--- src/rtl/adder_sequencer.sv ---
// 16-bit adder that time-shares one 4-bit ripple-carry adder over four nibbles.
// Optional macro SUB_MODE_EN adds a 'sub' input that selects a - b.

module full_adder4 (
    input  logic [3:0] a,
    input  logic [3:0] b,
    input  logic       c_in,
    output logic [3:0] sum,
    output logic       carry
);
    logic c_w;

    always_comb begin
        c_w = c_in;
        sum = 4'h0;
        for (int i = 0; i < 4; i++) begin
            sum[i] = a[i] ^ b[i] ^ c_w;
            c_w    = (a[i] & b[i]) | (c_w & (a[i] ^ b[i]));
        end
        carry = c_w;
    end
endmodule

module adder_sequencer (
    input  logic        clk,
    input  logic        rst,
`ifdef SUB_MODE_EN
    input  logic        sub,
`endif
    input  logic        in_valid,
    output logic        in_ready,
    input  logic [15:0] a,
    input  logic [15:0] b,
    input  logic        c_in,
    output logic        out_valid,
    input  logic        out_ready,
    output logic [15:0] sum,
    output logic        c_out,
    output logic        busy
);
    typedef enum logic [1:0] {
        IDLE = 2'd0,
        RUN  = 2'd1,
        DONE = 2'd2
    } state_t;

    state_t      state_q;
    logic [15:0] a_q;
    logic [15:0] b_q;
    logic [15:0] sum_q;
    logic        carry_q;
    logic        c_out_q;
    logic [1:0]  idx_q;
    logic        in_ready_q;
    logic        out_valid_q;
    logic        busy_q;

    logic [15:0] b_d;
    logic        carry_d;
    logic [3:0]  fa_a;
    logic [3:0]  fa_b;
    logic [3:0]  fa_sum;
    logic        fa_carry;

    // Subtraction is a + ~b + 1; c_in is ignored in that mode.
    always_comb begin
        b_d     = b;
        carry_d = c_in;
`ifdef SUB_MODE_EN
        if (sub) begin
            b_d     = ~b;
            carry_d = 1'b1;
        end
`endif
    end

    assign fa_a = a_q[{idx_q, 2'b00} +: 4];
    assign fa_b = b_q[{idx_q, 2'b00} +: 4];

    full_adder4 u_fa (
        .a     (fa_a),
        .b     (fa_b),
        .c_in  (carry_q),
        .sum   (fa_sum),
        .carry (fa_carry)
    );

    always_ff @(posedge clk) begin
        if (rst) begin
            state_q     <= IDLE;
            in_ready_q  <= 1'b1;
            out_valid_q <= 1'b0;
            busy_q      <= 1'b0;
            sum_q       <= 16'h0000;
            c_out_q     <= 1'b0;
            idx_q       <= 2'd0;
            carry_q     <= 1'b0;
        end else begin
            case (state_q)
                IDLE: begin
                    if (in_valid) begin
                        a_q        <= a;
                        b_q        <= b_d;
                        carry_q    <= carry_d;
                        idx_q      <= 2'd0;
                        state_q    <= RUN;
                        in_ready_q <= 1'b0;
                        busy_q     <= 1'b1;
                    end
                end
                RUN: begin
                    sum_q[{idx_q, 2'b00} +: 4] <= fa_sum;
                    carry_q <= fa_carry;
                    idx_q   <= idx_q + 2'd1;
                    // Final nibble: its carry-out is the 16-bit carry-out.
                    if (idx_q == 2'd3) begin
                        c_out_q     <= fa_carry;
                        state_q     <= DONE;
                        out_valid_q <= 1'b1;
                    end
                end
                DONE: begin
                    if (out_ready) begin
                        state_q     <= IDLE;
                        out_valid_q <= 1'b0;
                        in_ready_q  <= 1'b1;
                        busy_q      <= 1'b0;
                    end
                end
                default: begin
                    state_q     <= IDLE;
                    in_ready_q  <= 1'b1;
                    out_valid_q <= 1'b0;
                    busy_q      <= 1'b0;
                end
            endcase
        end
    end

    assign in_ready  = in_ready_q;
    assign out_valid = out_valid_q;
    assign busy      = busy_q;
    assign sum       = sum_q;
    assign c_out     = c_out_q;
endmodule

--- config.mk ---
export PLATFORM = asap7
export DESIGN_NAME = adder_sequencer
export DESIGN_NICKNAME = d
export VERILOG_FILES = /design/src/rtl/adder_sequencer.sv
export SDC_FILE = /design/constraint.sdc
export NUM_CORES = 1
export LEC_CHECK = 0
export BUFFER_PORTS_ARGS = -buffer_cell BUFx4_ASAP7_75t_R
export CORE_UTILIZATION = 60
export CORNER = WC
export CTS_CLUSTER_DIAMETER = 8
export DETAILED_ROUTE_END_ITERATION = 10
export PLACE_DENSITY = 0.86
export SYNTH_ARGS = -nofsm -noshare
export SYNTH_HDL_FRONTEND = slang
export SYNTH_SLANG_ARGS = --single-unit
--- constraint.sdc ---
# times in ps, capacitances in fF
create_clock -name clk -period 1310 [get_ports clk]
set_input_delay 262 -clock clk [delete_from_list [all_inputs] [get_ports clk]]
set_output_delay 262 -clock clk [all_outputs]
set_load 2 [all_outputs]
==> results of run 1 <==
[final timing paths]
kind / start / end / slack [ps]
hold / removal: sum[1] / sum[1] / 94
setup / recovery: idx_q[0] / sum[7] / 568
setup reg to reg: idx_q[0] / sum[7] / 568
hold reg to reg: sum[1] / sum[1] / 94
[critical path, delay by kind of cell (launching register included)]
family / cells / cell delay, ps
compound gates: 3 / 121
fa+ha+maj: 4 / 212
buf+inv: 4 / 226
flops: 1 / 82
simple gates: 2 / 70
[metal layers]
metal / global-route usage (%) / vias up / wire length [µm]
M1: - / 1055 / -
M2: 17.7 / 1334 / 243
M3: 14.9 / 128 / 284
M4: 3.63 / 43 / 54
M5: 4.55 / 0 / 40
M6: 0 / 0 / 0
M7: 0 / - / 0
[per-stage QoR]
| stage | util (%) | cells |
|---|---|---|
| 4_1_cts | 72.8 | 408 |
| 2_1_floorplan | - | 298 |
| 3_5_place_dp | 70.1 | 392 |
| 5_1_grt | 72.8 | 408 |
| 3_3_place_gp | 70.1 | 392 |
| 6_report | 72.8 | 408 |
[state kept, by name, summed over array words and instances (netlist names)]
register   flops
a_q           16
b_q           16
busy           1
c_out          1
carry_q        1
idx_q          2
in_ready       1
out_valid      1
state_q        2
sum           16
[cells by family after synthesis]
| logic type | Yosys count | synth area share (%) |
|---|---|---|
| AND/OR/NAND/NOR | 92 | 21.2 |
| flip-flops | 57 | 43.1 |
| buffers and inverters | 59 | 10.9 |
| AO/OA/AOI/OAI | 86 | 22.6 |
| adder cells (fa/ha/maj) | 4 | 2.12 |
[report_power, final]
part           switching (mW)  internal (mW)  total [mW]  leakage, nW
Sequential            0.00397         0.0482      0.0523          163
Clock                  0.0149         0.0162      0.0312         28.6
Combinational          0.0122         0.0141      0.0267          390
[layout by cell type, fill, tap and decap left out, types with 2 or more instances in the layout]
cell type  instances
OR2x2             13
AO21x1            44
AND2x2             6
NAND2x1           16
BUFx2             13
OA211x2           13
INVx3              3
OR3x1             17
NOR2x1            34
INVx1             33
OA21x2             5
INVx2              3
DFFHQNx1          57
FAx1               4
BUFx4             56
OAI21x1           20
AO32x1             2
AND4x1             3
[final cells by class]
cell class | instances | area, µm² | area share, %
Clock buffer | 13 | 1.49 | 3.29
Multi-Input combinational cell | 182 | 17.7 | 39.1
Sequential cell | 57 | 16.6 | 36.7
Timing Repair Buffer | 59 | 5.93 | 13.1
Inverter | 36 | 1.62 | 3.57
Tap cell | 58 | 1.69 | 3.74
Clock inverter | 3 | 0.219 | 0.483
==> metrics.csv, run 1 <==
stage;metric;value;unit
synthesis;ys_ff_latch;57;
routing;via_per_inst;6.27;
grt;grt_start_max_net_pins;41;
clock_network;clk_pin_slew_worst_paths;51;ps
sta;period_minus_slack;742;ps
status;outcome;finished, final reports clean;
synthesis;netlist_instances;298;
sta;fin_skew;8.91;ps
setup_path;cp_max_fo;28;
routing;vias;2560;
min_path;hp-class;reg2reg;
layout;stdcell_area;45.3;µm²
routing;drt.antenna.violating_nets;0;
routing;drc_errors;0;
placed_design;gp_congestion;0.534;
clock_network;numCtsBuffers;9;
layout;nFillCells;327;
clock_network;cts_setup_buffers;0;
synthesis;synth_ff_type;DFFHQNx1;
placed_design;dpl.hpwl;484;µm
synthesis;synth_fp_nets;339;
clock_network;cts_resized;0;
setup_path;r2r_cells;13;
synthesis;netlist_top_cells_area;DFFHQNx1 43%, AO21x1 10%, NOR2x1 7.7%;
die;core_area;62.2;µm²
sta;worst_slew_pin_slew;260;ps
synthesis;yosysMostFrequentCell;DFFHQNx1;
synthesis;synthArstFlopShare;0;%
grt;grt_pass1_vias;2480;
layout;final_nets;386;
placed_design;place_ws;575;ps
synthesis;yosys-top-cells-count;57 x DFFHQNx1, 44 x AO21x1, 34 x NOR2x1;
sta;finalCritPeriodShare;56.6;%
routing;drtIter0Drc;62;
placed_design;port_buffers;56;
sta;grt_setup_unrepaired;no;
grt;grt_pass1_wl;1.06;mm
clock_network;clk_latency;92;ps
setup_path;path_common_cell;FAx1;
clock_network;cts_hold_buffers;0;
synthesis;ys_types;24;
clock_network;clock_sinks;57;
job;drv_cap;0;
synthesis;yosysWarnings;1;
die;die_w;10.0;µm
routing;drt_first_pass_iters;3;
sta;fin_ws;568;ps
setup_path;path_class;reg2reg;
setup_path;cp.required;1379;ps
layout;drive_above_1_share;33.4;%
synthesis;synth_area_per_cell;0.129;µm²
die;dieArea;100;µm²
synthesis;netlist_area;38.5;µm²
clock_network;cts_tree;built;
sta;fmax;1350;MHz
setup_path;worstSetupStartpointType;register;
layout;syn_to_final_growth;17.5;%
setup_path;end_kind;register;
sta;slew_headroom;18.7;%
clock_network;cts_max_level;3;
sta;holdWs;94.0;ps
synthesis;ys_seq_area_share;43.1;%
die;start_util;62.0;%
pwr;power_density;2430;nW/µm²
sta;slew_viol_final;0;
die;die_y;10.0;µm
die;rows;29;
setup_path;crit_chain;BUFx2 > INVx2 > AO21x1 > OR2x2 > OA21x2 > FAx1 > FAx1 > INVx1 > FAx1 > INVx1 > FAx1 > NAND2x1 > OA211x2;
sta;final.setup.tns;0;ps
routing;routed_wl;623;µm
clock_network;clock_path_buffers;2;
synthesis;yosys.area.top_type;DFFHQNx1;
sta;hold_viol_final;0;
sta;setup_violations;0;
pwr;p_leak;582;nW
layout;diodes;0;
grt;grt-ovfl-total;0;
pwr;totalPowerFinal;0.110;mW
grt;grtUsageTotal;8.26;%
clock_network;root_buffer;BUFx2;
setup_path;cpPeakStageDelay;96;ps
setup_path;critPathArrivalTime;811;ps
pwr;irDropWorstVdd;0.000826;V
routing;wl_per_cell;1.53;µm
setup_path;cp_slowest_cell;FAx1;
die;num_io_pins;57;
synthesis;synth_top_area_share;43.1;%
placed_design;placed_area;43.6;µm²
min_path;hold_depth;2;
No activity file was read; power rests on OpenSTA's default activity.
==> inputs of run 2 (changes only) <==
--- a/config.mk
+++ b/config.mk
@@ -5,12 +5,13 @@
 export SDC_FILE = /design/constraint.sdc
 export NUM_CORES = 1
 export LEC_CHECK = 0
+export ABC_AREA = 1
 export BUFFER_PORTS_ARGS = -buffer_cell BUFx4_ASAP7_75t_R
-export CORE_UTILIZATION = 60
+export CORE_UTILIZATION = 57
 export CORNER = WC
 export CTS_CLUSTER_DIAMETER = 8
 export DETAILED_ROUTE_END_ITERATION = 10
-export PLACE_DENSITY = 0.86
+export PLACE_DENSITY = 0.82
 export SYNTH_ARGS = -nofsm -noshare
 export SYNTH_HDL_FRONTEND = slang
 export SYNTH_SLANG_ARGS = --single-unit
==> constraint.sdc (replaced) <==
# times in ps, capacitances in fF
create_clock -name clk -period 740 [get_ports clk]
set_input_delay 148 -clock clk [delete_from_list [all_inputs] [get_ports clk]]
set_output_delay 148 -clock clk [all_outputs]
set_load 2 [all_outputs]
==> run 2 against run 1 <==
Wire length grew 4.2%. Non-clock buffer count grew 4. Synthesized cell count grew 6.4%. Sequential power grew 84%. Via count grew 2.5%. First-iteration DRC count shrank 11%. Sequential share of layout area shrank 3.7 points. Setup slack lost 510 ps. Fmax grew 9.0%.
==> metrics.csv, run 2 <==
stage;metric;value;unit;change
clock_network;clk_pin_slew_worst_paths;45;ps;-5 ps
layout;post-route-util;67.0;%;-5.8 points
synthesis;netlist_instances;317;;+6.4%
grt;grt_start_max_net_pins;24;;-41%
die;start_util;57.8;%;-4.2 points
clock_network;cts_tree;built;;
die;core_area;75.1;µm²;+21%
sta;fin_ws;59.3;ps;-509 ps
clock_network;clock_sinks;57;;unchanged
pwr;p_leak;600;nW;+3.2%
routing;via_per_inst;5.90;;-6.0%
sta;period_minus_slack;681;ps;-61.2 ps
synthesis;synth_ff_type;DFFHQNx1;;
sta;hold_viol_final;0;;unchanged
clock_network;clk_latency;93;ps;about the same
setup_path;cp_max_fo;6;;-79%
synthesis;netlist_top_cells_area;DFFHQNx1 38%, OAI21x1 14%, NAND2x1 9.7%;;
clock_network;root_buffer;BUFx2;;
setup_path;end_kind;register;;
grt;grt-ovfl-total;0;;unchanged
layout;layout_common_cells;59 x INVx1, 57 x DFFHQNx1, 56 x BUFx4;;
synthesis;synth_fp_nets;358;;+5.6%
routing;routed_wl;649;µm;+4.2%
layout;diodes;0;;unchanged
synthesis;synth_area_per_cell;0.137;µm²;+5.9%
routing;drt_first_pass_iters;4;;+1
die;die_w;10.7;µm;+7.1%
layout;stdcell_area;50.3;µm²;+11%
setup_path;critPathArrivalTime;748;ps;-63 ps
die;rows;32;;+10%
synthesis;synth_top_area_share;38.3;%;-4.9 points
sta;worst_slew_pin_slew;278;ps;+18.1 ps
sta;setup_violations;0;;unchanged
synthesis;yosys.area.top_type;DFFHQNx1;;
sta;grt_setup_unrepaired;no;;
layout;nFillCells;400;;+22%
synthesis;ys_types;22;;-8.3%
pwr;irDropWorstVdd;0.00124;V;+50%
sta;fmax;1470;MHz;+9.0%
layout;final_nets;417;;+8.0%
sta;finalCritPeriodShare;92.0;%;+35 points
die;dieArea;115;µm²;+15%
min_path;hp-class;reg2reg;;
synthesis;yosysMostFrequentCell;INVx1;;
placed_design;dpl.hpwl;536;µm;+11%
setup_path;cp.required;807;ps;-572 ps
setup_path;path_class;reg2reg;;
sta;final.setup.tns;0;ps;unchanged
clock_network;cts_max_level;3;;unchanged
setup_path;worstSetupStartpointType;register;;
placed_design;placed_area;48.9;µm²;+12%
sta;slew_viol_final;0;;unchanged
synthesis;yosys-top-cells-count;59 x INVx1, 57 x DFFHQNx1, 52 x OAI21x1;;
clock_network;numCtsBuffers;9;;unchanged
job;drv_cap;0;;unchanged
clock_network;cts_resized;0;;unchanged
routing;wl_per_cell;1.46;µm;-4.5%
routing;drc_errors;0;;unchanged
pwr;power_density;4010;nW/µm²;+65%
routing;drt.antenna.violating_nets;0;;unchanged
die;die_y;10.7;µm;+7.1%
placed_design;port_buffers;56;;unchanged
clock_network;clock_path_buffers;2;;unchanged
grt;grt_pass1_vias;2666;;+7.5%
die;num_io_pins;57;;unchanged
placed_design;gp_congestion;0.543;;+1.5%
layout;layout_commonest_cell;INVx1;;
placed_design;place_ws;68.2;ps;-507 ps
sta;slew_headroom;13.0;%;-5.7 points
routing;drtIter0Drc;55;;-11%
status;outcome;finished, final reports clean;;
synthesis;ys_seq_area_share;38.3;%;-4.9 points
routing;vias;2624;;+2.5%
layout;drive_above_1_share;26.5;%;-6.9 points
layout;regArea;16.6;µm²;unchanged
grt;grt_pass1_wl;1.14;mm;+7.8%
grt;grtUsageTotal;7.92;%;-0.34 points
clock_network;cts_setup_buffers;0;;unchanged
clock_network;cts_hold_buffers;0;;unchanged
layout;syn_to_final_growth;16.0;%;
synthesis;synthArstFlopShare;0;%;unchanged
sta;fin_skew;7.85;ps;-1.06 ps
synthesis;netlist_area;43.4;µm²;+13%
synthesis;yosysWarnings;1;;unchanged
layout;multi_input_area;21.2;µm²;+20%
synthesis;ys_ff_latch;57;;unchanged
[run 2: cell types whose count changed after synthesis, moves of 17 or more]
cell and delta:
AO21x1 -43, OR3x1 -17, NAND2x1 +32, AOI21x1 +21, OAI21x1 +32, NOR2x1 -25
INVx1 +26
[run 2: metal layers]
metal | track usage [%] | wire [µm]
M2 | 17.1 | 246
M3 | 14.5 | 301
M4 | 3.17 | 57
M5 | 4.50 | 43
M6 | 0 | 0
M7 | 0 | 0
[run 2: layout make-up]
type                    instances  area share [%]
clock inverters                 1           0.145
flip-flops and latches         57            33.0
well taps                      64            3.71
inverters                      62            5.68
multi-input cells             183            42.2
clock buffers                  15            2.69
repair buffers                 63            12.6
[run 2: cells by family after synthesis]
kind of cell	Yosys count	share of synthesized area, %
flip-flops	57	38.3
buffers and inverters	77	12.8
AND/OR/NAND/NOR	88	21.7
adder cells (fa/ha/maj)	4	1.88
AO/OA/AOI/OAI	91	25.4
[run 2: power by group]
part / internal, mW / leakage [nW] / switching (mW) / total [mW]
Clock: 0.0221 / 21.3 / 0.0251 / 0.0472
Sequential: 0.0877 / 163 / 0.00839 / 0.0963
Combinational: 0.0219 / 416 / 0.0360 / 0.0584
Total: 0.132 / 600 / 0.0695 / 0.202
[run 2: final timing paths]
path	start	to	slack, ps	cells after the start
hold / removal	b_q[9]	b_q[9]	76	1
hold reg to reg	b_q[9]	b_q[9]	76	1
setup / recovery	idx_q[1]	sum[3]	59	13
setup reg to reg	idx_q[1]	sum[3]	59	13
[run 2: worst max-delay path, stage by stage (launching register included)]
cell and delay [ps]:
DFFHQNx1 141, INVx1 65, NAND2x1 51, OAI22x1 32, NOR2x1 29, FAx1 41
FAx1 40, INVx1 29, FAx1 36, INVx1 28, FAx1 63, INVx1 49
NAND3x1 26, AOI21x1 24
[run 2: metrics by stage]
| stage | total power [mW] | std cells | hold WS, ps |
|---|---|---|---|
| finish | 0.202 | 445 | 75.6 |
| global route | 0.208 | 445 | 77.9 |
| CTS | 0.203 | 445 | 76.5 |
| detailed placement | 0.158 | 429 | 76.8 |
| global placement | 0.157 | 429 | 76.9 |
| floorplan | 0.148 | 317 | 74.2 |
==> inputs of run 3 (changes only) <==
--- a/config.mk
+++ b/config.mk
@@ -6,12 +6,13 @@
 export NUM_CORES = 1
 export LEC_CHECK = 0
 export ABC_AREA = 1
-export BUFFER_PORTS_ARGS = -buffer_cell BUFx4_ASAP7_75t_R
-export CORE_UTILIZATION = 57
+export CORE_ASPECT_RATIO = 0.6
+export CORE_UTILIZATION = 60
 export CORNER = WC
 export CTS_CLUSTER_DIAMETER = 8
 export DETAILED_ROUTE_END_ITERATION = 10
-export PLACE_DENSITY = 0.82
+export DONT_BUFFER_PORTS = 1
+export PLACE_DENSITY = 0.78
 export SYNTH_ARGS = -nofsm -noshare
 export SYNTH_HDL_FRONTEND = slang
 export SYNTH_SLANG_ARGS = --single-unit
==> constraint.sdc (replaced) <==
# times in ps, capacitances in fF
create_clock -name clk -period 880 [get_ports clk]
set_input_delay 176 -clock clk [delete_from_list [all_inputs] [get_ports clk]]
set_output_delay 176 -clock clk [all_outputs]
set_load 2 [all_outputs]
==> run 3 against run 2 <==
Total power down 14%. Via count down 9.0%. Clock skew down 2.4 ps. Global-route usage down 0.34 points. First-iteration DRC count down 22%. Register-to-register slack better by 93 ps. Final cell count down 18%.
==> metrics.csv, run 3 (synthesis results as in run 2) <==
stage;metric;value;unit;change
status;outcome;finished, final reports clean;;
routing;wl_m2;279;µm;+13%
layout;final_nets;355;;-15%
clock_network;clock_sinks;57;;unchanged
die;core_area;70.7;µm²;-5.9%
clock_network;clk_latency;88;ps;-5 ps
routing;routed_wl;642;µm;-1.1%
clock_network;clk_pin_slew_worst_paths;29;ps;-16 ps
sta;hold_viol_final;0;;unchanged
routing;drt_first_pass_iters;2;;-2
setup_path;end_kind;register;;
die;dieArea;111;µm²;-3.1%
setup_path;critPathArrivalTime;794;ps;+47 ps
clock_network;cts_max_level;3;;unchanged
routing;wl_per_cell;1.75;µm;+20%
sta;slew_viol_final;0;;unchanged
clock_network;numCtsBuffers;9;;unchanged
grt;grtUsageTotal;7.58;%;-0.34 points
job;drv_cap;0;;unchanged
clock_network;cts_resized;0;;unchanged
min_path;hp-class;in2reg;;
setup_path;path_class;reg2reg;;
sta;grt_setup_unrepaired;no;;
sta;finalCritPeriodShare;82.7;%;-9.3 points
grt;grt_pass1_vias;2205;;-17%
routing;drtIter0Drc;43;;-22%
setup_path;cp.required;946;ps;+139 ps
placed_design;place_ws;149;ps;+81.2 ps
clock_network;root_buffer;BUFx4;;
placed_design;port_buffers;0;;-100%
die;die_y;8.59;µm;-20%
layout;syn_to_final_growth;1.68;%;
grt;grt_pass1_wl;1.06;mm;-6.7%
placed_design;gp_congestion;0.533;;-1.8%
sta;worst_slew_pin_slew;263;ps;-15.1 ps
sta;fmax;1370;MHz;-6.5%
die;die_w;13.0;µm;+21%
sta;setup_violations;0;;unchanged
routing;via_per_inst;6.50;;+10%
clock_network;cts_hold_buffers;0;;unchanged
die;start_util;61.4;%;+3.6 points
routing;drt.antenna.violating_nets;0;;unchanged
sta;period_minus_slack;728;ps;+47.2 ps
setup_path;cp_max_fo;7;;+1
sta;slew_headroom;17.7;%;+4.7 points
clock_network;cts_tree;built;;
sta;fin_skew;5.47;ps;-2.38 ps
layout;layout_common_cells;59 x INVx1, 57 x DFFHQNx1, 52 x OAI21x1;;
routing;m3_wirelength;254;µm;-16%
grt;grt_start_max_net_pins;46;;+92%
grt;grt-ovfl-total;0;;unchanged
sta;fin_ws;152;ps;+92.8 ps
die;rows;24;;-25%
layout;layout_commonest_cell;INVx1;;
clock_network;clock_path_buffers;2;;unchanged
sta;final.setup.tns;0;ps;unchanged
placed_design;dpl.hpwl;505;µm;-5.8%
pwr;p_leak;465;nW;-23%
routing;dr_wl_m4;78;µm;+37%
layout;diodes;0;;unchanged
pwr;power_density;3940;nW/µm²;-1.7%
setup_path;worstSetupStartpointType;register;;
routing;drc_errors;0;;unchanged
pwr;irDropWorstVdd;0.00163;V;+31%
layout;drive_above_1_share;12.2;%;-14 points
clock_network;cts_setup_buffers;0;;unchanged
routing;vias;2387;;-9.0%
die;num_io_pins;57;;unchanged
==> run 3: final timing paths <==
kind | from | to | slack (ps) | depth (start not counted)
setup / recovery | idx_q[0] | sum[15] | 152 | 13
hold / removal | rst | state_q[1] | 73 | 1
setup reg to reg | idx_q[0] | sum[15] | 152 | 13
hold reg to reg | a_q[10] | a_q[10] | 76 | 1
==> run 3: area by class of cell <==
class,count,area [µm²]
clock buffers,16,1.91
fillers,386,26.6
inverters,62,2.86
multi-input cells,183,21.2
flip-flops and latches,57,16.6
well taps,48,1.40
repair buffers,1,0.117
==> run 3: worst max-delay path, stage by stage, from the launching register on <==
cell      delay, ps
DFFHQNx1        143
INVx1            76
NAND2x1          82
OAI22x1          36
NOR2x1           31
FAx1             42
FAx1             41
INVx1            30
FAx1             36
INVx1            29
FAx1             63
INVx1            48
OAI21x1          32
NOR2x2           17
==> run 3: stage by stage <==
stage                     hold slack (ps)  instances  total power [mW]  utilization [%]  cell area, µm²
final                                73.3        367             0.174             62.4            44.1
after CTS                            72.3        367             0.175             62.4            44.1
after detailed placement             76.6        351             0.125             59.7            42.2
after global routing                 67.8        367             0.180             62.4            44.1
after global placement               75.8        351             0.125             59.7            42.2
after floorplan                      74.2        317             0.124                -            43.4
==> run 3: layer usage <==
metal / part of all wire, % / up-vias / GRT usage (%)
M6: 0 / 0 / 0
M2: 43 / 1243 / 18.6
M7: 0 / - / 0
M1: - / 982 / -
M5: 4.5 / 0 / 2.66
M4: 12 / 38 / 4.94
M3: 40 / 124 / 11.6
==> run 3: power breakdown <==
part | internal (mW) | switching (mW) | total (mW)
logic | 0.0133 | 0.0279 | 0.0415
registers | 0.0741 | 0.00695 | 0.0812
clock network | 0.0304 | 0.0209 | 0.0513
total | 0.118 | 0.0557 | 0.174
